[config.mk]
export PLATFORM = asap7
export DESIGN_NAME = mem_stage
export DESIGN_NICKNAME = d
export VERILOG_FILES = /design/src/rtl/mem_stage.sv
export SDC_FILE = /design/constraint.sdc
export NUM_CORES = 1
export LEC_CHECK = 0
export BUFFER_PORTS_ARGS = -buffer_cell BUFx4_ASAP7_75t_R
export CORE_MARGIN = 1
export CORE_UTILIZATION = 30
export CORNER = WC
export CTS_CLUSTER_DIAMETER = 25
export DETAILED_ROUTE_END_ITERATION = 6
export PLACE_DENSITY = 0.54
export SLEW_MARGIN = 40
export SYNTH_ARGS = -nofsm -noshare
export SYNTH_HDL_FRONTEND = slang
export SYNTH_SLANG_ARGS = --single-unit
[constraint.sdc]
# times in ps, capacitances in fF
create_clock -name clk -period 905 [get_ports clk]
set_input_delay 45.25 -clock clk [delete_from_list [all_inputs] [get_ports clk]]
set_output_delay 45.25 -clock clk [all_outputs]
set_load 2 [all_outputs]
[src/rtl/mem_stage.sv]
// Pipeline memory stage: branch resolution against the fetch prediction and
// load/store sequencing over a req/ack data port with a bounded timeout.
module mem_stage #(
    parameter int TIMEOUT = 16
) (
    input  logic        clk,
    input  logic        rst,
    input  logic [31:0] PC_in,
    input  logic [31:0] PC_plus_X_in,
    input  logic [31:0] ALU_result_in,
    input  logic [31:0] read_data2_in,
    input  logic [4:0]  rd_in,
    input  logic        zero_in,
    input  logic        branch_in,
    input  logic        jump_in,
    input  logic        memRead_in,
    input  logic        memWrite_in,
    input  logic        memToReg_in,
    input  logic        regWrite_in,
    input  logic        prediction_in,
    output logic        dmem_req,
    output logic        dmem_we,
    output logic [31:0] dmem_addr,
    output logic [31:0] dmem_wdata,
    input  logic        dmem_ack,
    input  logic [31:0] dmem_rdata,
    output logic        stall,
    output logic        flush,
    output logic [31:0] redirect_pc,
    output logic        bp_update,
    output logic        bp_taken,
    output logic [31:0] bp_pc,
    output logic        mem_err,
    output logic [31:0] wb_mem_data,
    output logic [31:0] wb_alu_result,
    output logic [4:0]  wb_rd,
    output logic        wb_regWrite,
    output logic        wb_memToReg
);
    localparam int CW = (TIMEOUT > 1) ? $clog2(TIMEOUT) : 1;

    typedef enum logic {IDLE, ACCESS} state_t;

    state_t        state_q, state_d;
    logic [CW-1:0] cnt_q, cnt_d;
    logic          req_q, req_d, we_q, we_d, err_q, err_d;
    logic [31:0]   addr_q, addr_d, wdata_q, wdata_d;
    logic [4:0]    rd_q, rd_d;
    logic          regwrite_q, regwrite_d, memtoreg_q, memtoreg_d;
    logic [31:0]   wb_mem_data_q, wb_mem_data_d, wb_alu_q, wb_alu_d;
    logic [4:0]    wb_rd_q, wb_rd_d;
    logic          wb_regwrite_q, wb_regwrite_d, wb_memtoreg_q, wb_memtoreg_d;

    logic mem_op, misaligned, timeout, taken, is_idle;

    always_comb begin
        is_idle    = (state_q == IDLE);
        mem_op     = memRead_in | memWrite_in;
        misaligned = (ALU_result_in[1:0] != 2'b00);
        timeout    = (state_q == ACCESS) && (cnt_q == CW'(TIMEOUT - 1));
        taken      = jump_in | (branch_in & zero_in);

        // Resolution is only meaningful for a live instruction in IDLE.
        flush       = is_idle & (branch_in | jump_in) & (taken != prediction_in);
        redirect_pc = taken ? PC_plus_X_in : PC_in + 32'd4;
        bp_update   = is_idle & branch_in;
        bp_taken    = is_idle & taken;
        bp_pc       = PC_in;
        stall       = (is_idle & mem_op) | (~is_idle & ~dmem_ack & ~timeout);
    end

    always_comb begin
        state_d    = state_q;
        cnt_d      = cnt_q;
        req_d      = req_q;
        we_d       = we_q;
        err_d      = err_q;
        addr_d     = addr_q;
        wdata_d    = wdata_q;
        rd_d       = rd_q;
        regwrite_d = regwrite_q;
        memtoreg_d = memtoreg_q;
        // MEM/WB carries a bubble unless something completes this cycle.
        wb_mem_data_d = 32'd0;
        wb_alu_d      = 32'd0;
        wb_rd_d       = 5'd0;
        wb_regwrite_d = 1'b0;
        wb_memtoreg_d = 1'b0;

        case (state_q)
            IDLE: begin
                if (mem_op) begin
                    if (misaligned) begin
                        err_d = 1'b1;
                    end else begin
                        state_d    = ACCESS;
                        req_d      = 1'b1;
                        cnt_d      = '0;
                        we_d       = memWrite_in;
                        addr_d     = ALU_result_in;
                        wdata_d    = read_data2_in;
                        rd_d       = rd_in;
                        regwrite_d = regWrite_in;
                        memtoreg_d = memToReg_in;
                    end
                end else begin
                    wb_alu_d      = ALU_result_in;
                    wb_rd_d       = rd_in;
                    wb_regwrite_d = regWrite_in;
                    wb_memtoreg_d = memToReg_in;
                end
            end
            ACCESS: begin
                if (dmem_ack || timeout) begin
                    state_d       = IDLE;
                    req_d         = 1'b0;
                    cnt_d         = '0;
                    wb_mem_data_d = (dmem_ack && !we_q) ? dmem_rdata : 32'd0;
                    wb_alu_d      = addr_q;
                    wb_rd_d       = rd_q;
                    wb_regwrite_d = regwrite_q;
                    wb_memtoreg_d = memtoreg_q;
                    if (!dmem_ack) err_d = 1'b1;
                end else begin
                    cnt_d = cnt_q + CW'(1);
                end
            end
            default: state_d = IDLE;
        endcase
    end

    always_ff @(posedge clk or posedge rst) begin
        if (rst) begin
            state_q       <= IDLE;
            cnt_q         <= '0;
            req_q         <= 1'b0;
            we_q          <= 1'b0;
            err_q         <= 1'b0;
            addr_q        <= 32'd0;
            wdata_q       <= 32'd0;
            rd_q          <= 5'd0;
            regwrite_q    <= 1'b0;
            memtoreg_q    <= 1'b0;
            wb_mem_data_q <= 32'd0;
            wb_alu_q      <= 32'd0;
            wb_rd_q       <= 5'd0;
            wb_regwrite_q <= 1'b0;
            wb_memtoreg_q <= 1'b0;
        end else begin
            state_q       <= state_d;
            cnt_q         <= cnt_d;
            req_q         <= req_d;
            we_q          <= we_d;
            err_q         <= err_d;
            addr_q        <= addr_d;
            wdata_q       <= wdata_d;
            rd_q          <= rd_d;
            regwrite_q    <= regwrite_d;
            memtoreg_q    <= memtoreg_d;
            wb_mem_data_q <= wb_mem_data_d;
            wb_alu_q      <= wb_alu_d;
            wb_rd_q       <= wb_rd_d;
            wb_regwrite_q <= wb_regwrite_d;
            wb_memtoreg_q <= wb_memtoreg_d;
        end
    end

    assign dmem_req      = req_q;
    assign dmem_we       = we_q;
    assign dmem_addr     = addr_q;
    assign dmem_wdata    = wdata_q;
    assign mem_err       = err_q;
    assign wb_mem_data   = wb_mem_data_q;
    assign wb_alu_result = wb_alu_q;
    assign wb_rd         = wb_rd_q;
    assign wb_regWrite   = wb_regwrite_q;
    assign wb_memToReg   = wb_memtoreg_q;
endmodule

==> run metrics, run 1 <==
share of cells above drive strength 1=0.585; Comb pwr share=0.359; CP Capture Type=primary output; Cell Chain, Critical Path=BUFx3 > AO21x1 > BUFx4; Mapped Area=114 um^2; Post-Route Utilization=0.472; routed len/inst=2.10 um; DRC Markers=0; worst min path class=in -> reg; full die area=462 um^2; setup_tns=0 ps; Fill cells=1961; final WL=3.40 mm; cell with the most instances after synthesis=INVx1; fin nets=1639; NetSw=0.000136 W; GP Congestion=0.556; I/O Buffers=381; Critical Path RT=860 ps; Clock Sinks=150; io pins=382; Final Cell Area=176 um^2; Non-Filler Instances=1616; Yosys top cell area share=0.499; dpl cell area=156 um^2; startpoint types=register; RSZ-0062 raised after global routing=false; post-synthesis async set-or-reset flop share=1.00; Crit Path Class=reg -> out; DR iter-0 viols=204; Syn-to-layout area delta=54.3%; skew final=7.80 ps; internal power=0.000319 W; synth top area cells=DFFASRHQNx1 50%, OA21x2 6.5%, BUFx2 6.3%, INVx1 6.3%, OR2x2 6.1%; Mapped Cells=829; synthesized flop and latch total=150; CP Max Fanout=45; final setup vio count=0; Core Region=373 um^2; Critical Path Max Stage Delay=119 ps; std cell rows=71; Final Slew Violations=0; slowest library cell on the worst path=DFFASRHQNx1; synth cell count leaders=163 x INVx1, 150 x DFFASRHQNx1, 99 x BUFx2; CTS tree=built; clk root buf=BUFx4; main flop type after synthesis=DFFASRHQNx1; crit path DAT=450 ps; GR Util All Layers=0.0875; largest net degree at the start of global routing=75; CTS max path bufs=2; grt total ovfl=0; drt first pass iters=4; vias per cell=6.09; vias in the first global route=9387; placed insts=1401; minimum clock period after layout=495 ps; H-tree Lvls=4; clock share of power=0.297; Max Clk Rate=2.02 GHz; CTS resizes=0; antenna fix cells=0; final period utilization=0.547; syn_area_per_cell=0.137 um^2; final hold vios=0; Die Wd=21.5 um; clock-pin slew on the worst setup and hold paths=23 ps; relative slew slack=0.448; sequential power share=0.344; worst skew pair latency=124 ps; Power Density=2600 nW/um^2; first-pass GRT wire length=5.09 mm; maximum VDD drop=1.35 mV; status=finished, final reports clean; Num CTS Buffers=17; Yosys warnings=1; largest area contributor in the netlist=DFFASRHQNx1; starting density of the core=0.306; via count=9836; Worst-Margin Slew=177 ps; remaining antenna violation count=0; HPWL Detailed=2.48 mm; Die Y=21.5 um; max cap viols=0; sequential share of the synthesized area=0.499; Overall Power=0.000457 W; leak pwr=2070 nW; Yosys cell types=33; Sw Share=0.297
what timing repair did:
item,4_1_cts,5_1_grt
setup buffers,0,0
hold endpoints to repair,195,0
hold buffers,180,0
endpoints found under the setup margin,0,0
sequential cells by signal, indices dropped and copies added, names as in the netlist, 4 cells and up:
name / flops
dmem_addr: 32
dmem_wdata: 32
wb_alu_result: 32
wb_mem_data: 32
rd_q: 5
wb_rd: 5
cnt_q: 4
critical path, delay by kind of cell, from the launching register on:
| kind | cells | cell delay [ps] |
|---|---|---|
| DFF | 1 | 119 |
| buffers and inverters | 2 | 145 |
| AOI/OAI and AO/OA | 1 | 60 |
stage by stage:
| stage | worst slack (ps) | hold WS (ps) |
|---|---|---|
| floorplan | 143 | 54.0 |
| global placement | 410 | 82.0 |
| detailed placement | 420 | 77.5 |
| CTS | 404 | 9.28 |
| global route | 391 | 5.59 |
| finish | 410 | 14.5 |
power by group through the flow:
stage                     clock, W  sequential, W  combinational, W
after floorplan                  0       0.000160         0.0000858
after CTS                 0.000138       0.000158          0.000164
after global routing      0.000142       0.000158          0.000172
final                     0.000136       0.000157          0.000164
after detailed placement         0       0.000160          0.000152
after global placement           0       0.000160          0.000152
kinds of logic (layout without fill, tap and decap cells):
group / Yosys count / count (layout) / synth area share
DFF: 150 / 150 / 0.499
buffers and inverters: 277 / 773 / 0.139
and+or+nand+nor: 221 / 221 / 0.179
AOI/OAI and AO/OA: 165 / 165 / 0.161
xor gates and xnor gates: 15 / 15 / 0.0215
other: 1 / 150 / 0.000384
layout by cell type (no fill, tap or decap), types with 18 or more instances in the layout:
master / n
BUFx4: 382
BUFx2: 186
INVx1: 162
DFFASRHQNx1: 150
TIEHIx1: 150
OR2x2: 80
OA21x2: 73
AND2x2: 69
AO32x1: 39
AO21x1: 26
AND3x1: 18
BUFx10: 18
cell type report:
class                   instances  area (um^2)  share of cell area
repair buffers                579         55.0               0.313
flip-flops and latches        150         56.9               0.323
tie cells                     150         6.56              0.0373
multi-input cells             401         41.2               0.234
clock buffers                  23         4.27              0.0243
well taps                     142         4.14              0.0236
inverters                     164         7.26              0.0413
clock inverters                 7        0.539             0.00307
worst paths after layout:
check	startpoint	endpoint	slack (ps)	cells past startpoint
setup reg to reg	cnt_q[0]	wb_alu_result[5]	413	4
setup / recovery	state_q	stall	410	3
min in group asynchronous	rst	wb_mem_data[0]	24	5
hold reg to reg	mem_err	mem_err	80	1
max in group asynchronous	rst	wb_mem_data[13]	719	8
hold / removal	dmem_rdata[3]	wb_mem_data[3]	14	4
routing by layer:
layer / global-route usage / routed length, um / up-vias
M7: 0 / 0 / -
M4: 0.0471 / 478 / 179
M3: 0.167 / 1550 / 698
M5: 0.0276 / 151 / 0
M1: - / - / 3689
M2: 0.190 / 1220 / 5270
M6: 0 / 0 / 0
No activity file was read; power rests on OpenSTA's default activity.
==> inputs of run 2 (changes only) <==
==> constraint.sdc (replaced) <==
# times in ps, capacitances in fF
create_clock -name clk -period 480 [get_ports clk]
set_input_delay 24 -clock clk [delete_from_list [all_inputs] [get_ports clk]]
set_output_delay 24 -clock clk [all_outputs]
set_load 2 [all_outputs]
==> run 2 against run 1 <==
Combinational power increased by 96%; design area increased by 4.3%; worst hold slack improved by 4.8 ps; global-route usage increased by 0.20 points; first-iteration DRC count decreased by 52%; critical path type unchanged; largest cell class is now buffers.
==> run metrics, run 2 (same netlist as run 1, synthesis figures left out) <==
Core Region=373 um^2; vias per cell=5.99; dpl cell area=157 um^2; Final Cell Area=183 um^2; Critical Path Max Stage Delay=113 ps; drt first pass iters=4; startpoint types=register; relative slew slack=0.458; full die area=462 um^2; Worst-Margin Slew=173 ps; setup_tns=0 ps; Setup WS pre-CTS=82.8 ps; CP Capture Type=primary output; DR iter-0 viols=98; starting density of the core=0.306; Final Slew Violations=0; final hold vios=0; Non-Filler Instances=1726; leak pwr=2210 nW; maximum VDD drop=1.71 mV; Num CTS Buffers=17; final period utilization=0.952; antenna fix cells=0; placed insts=1402; CTS tree=built; io pins=382; first-pass GRT wire length=5.24 mm; worst min path class=in -> reg; Cell Chain, Critical Path=OR4x1 > AND2x2 > AO21x1 > BUFx4; most common cell after layout, fill and taps aside=BUFx4; via count=10336; clock-pin slew on the worst setup and hold paths=24 ps; grt total ovfl=0; share of cells above drive strength 1=0.614; worst skew pair latency=124 ps; remaining antenna violation count=0; Crit Path Class=reg -> out; I/O Buffers=381; fin nets=1750; crit path DAT=433 ps; cell family with most CP delay=simple AND/OR/NAND/NOR gates; H-tree Lvls=4; Critical path buffers and inverters=1; RSZ-0062 raised after global routing=false; HPWL Detailed=2.45 mm; Power Density=4730 nW/um^2; CP Max Fanout=4; minimum clock period after layout=457 ps; Syn-to-layout area delta=61.0%; routed len/inst=1.99 um; std cell rows=71; Max Clk Rate=2.19 GHz; slowest library cell on the worst path=DFFASRHQNx1; final WL=3.43 mm; GR Util All Layers=0.0895; clk root buf=BUFx4; vias in the first global route=10044; max cap viols=0; Worst Slack Setup Final=23.0 ps; status=finished, final reports clean; Critical Path RT=456 ps; Clock Sinks=150; largest net degree at the start of global routing=75; Die Wd=21.5 um; final setup vio count=0; commonest cells after routing, fill and taps aside=384 x BUFx4, 296 x BUFx2, 162 x INVx1, 150 x DFFASRHQNx1, 150 x TIEHIx1; skew final=8.37 ps; GP Congestion=0.555; Overall Power=0.000866 W; DRC Markers=0; CTS max path bufs=2; Die Y=21.5 um
==> run 2: path summary, 6_finish.rpt <==
path                                 from              end  slack (ps)  cells after the start
setup reg to reg                  state_q    dmem_wdata[9]          51                      5
hold reg to reg                   mem_err          mem_err          81                      1
hold / removal             dmem_rdata[19]  wb_mem_data[19]          19                      5
min in group asynchronous             rst   dmem_wdata[29]          27                      6
max in group asynchronous             rst  wb_mem_data[30]         238                      9
setup / recovery                 cnt_q[2]            stall          23                      4
==> run 2: report_power, final <==
group | switching, W | leakage [nW] | internal (W)
Combinational | 0.000136 | 1780 | 0.000183
Sequential | 0.0000144 | 343 | 0.000282
Clock | 0.000108 | 91.5 | 0.000141
==> run 2: layout make-up <==
cell class / count / area [um^2]
Tap cell: 142 / 4.14
Timing Repair Buffer: 690 / 62.7
Multi-Input combinational cell: 401 / 41.2
Sequential cell: 150 / 56.9
Clock buffer: 22 / 4.07
Clock inverter: 7 / 0.583
Fill cell: 1972 / 189
Tie cell: 150 / 6.56
Inverter: 164 / 7.28
==> run 2: worst register-to-register path, stage by stage, from the launching register on <==
cell	delay, ps
DFFASRHQNx1	110
INVx1	40
OR3x1	46
BUFx6f	78
OR2x2	92
OA21x2	32
==> run 2: layer usage <==
metal | up-vias | routed length [um] | global-route usage
M1 | 3912 | - | -
M2 | 5466 | 1210 | 0.192
M3 | 767 | 1560 | 0.172
M4 | 187 | 499 | 0.0483
M5 | 2 | 166 | 0.0295
M6 | 2 | 0 | 0
M7 | - | 0 | 0
==> run 2: timing repair <==
| item | 4_1_cts | 5_1_grt |
|---|---|---|
| hold buffers | 277 | 10 |
| gates cloned | 1 | 1 |
| gates resized for setup | 3 | 0 |
| hold endpoints to repair | 207 | 13 |
| setup buffers | 0 | 4 |
| endpoints found under the setup margin | 1 | 1 |
==> run 2: through the flow <==
stage / hold slack [ps] / util
3_3_place_gp: 71.0 / 0.419
3_5_place_dp: 71.3 / 0.420
6_report: 19.2 / 0.492
2_1_floorplan: 32.8 / -
4_1_cts: 0.129 / 0.487
5_1_grt: 9.19 / 0.492
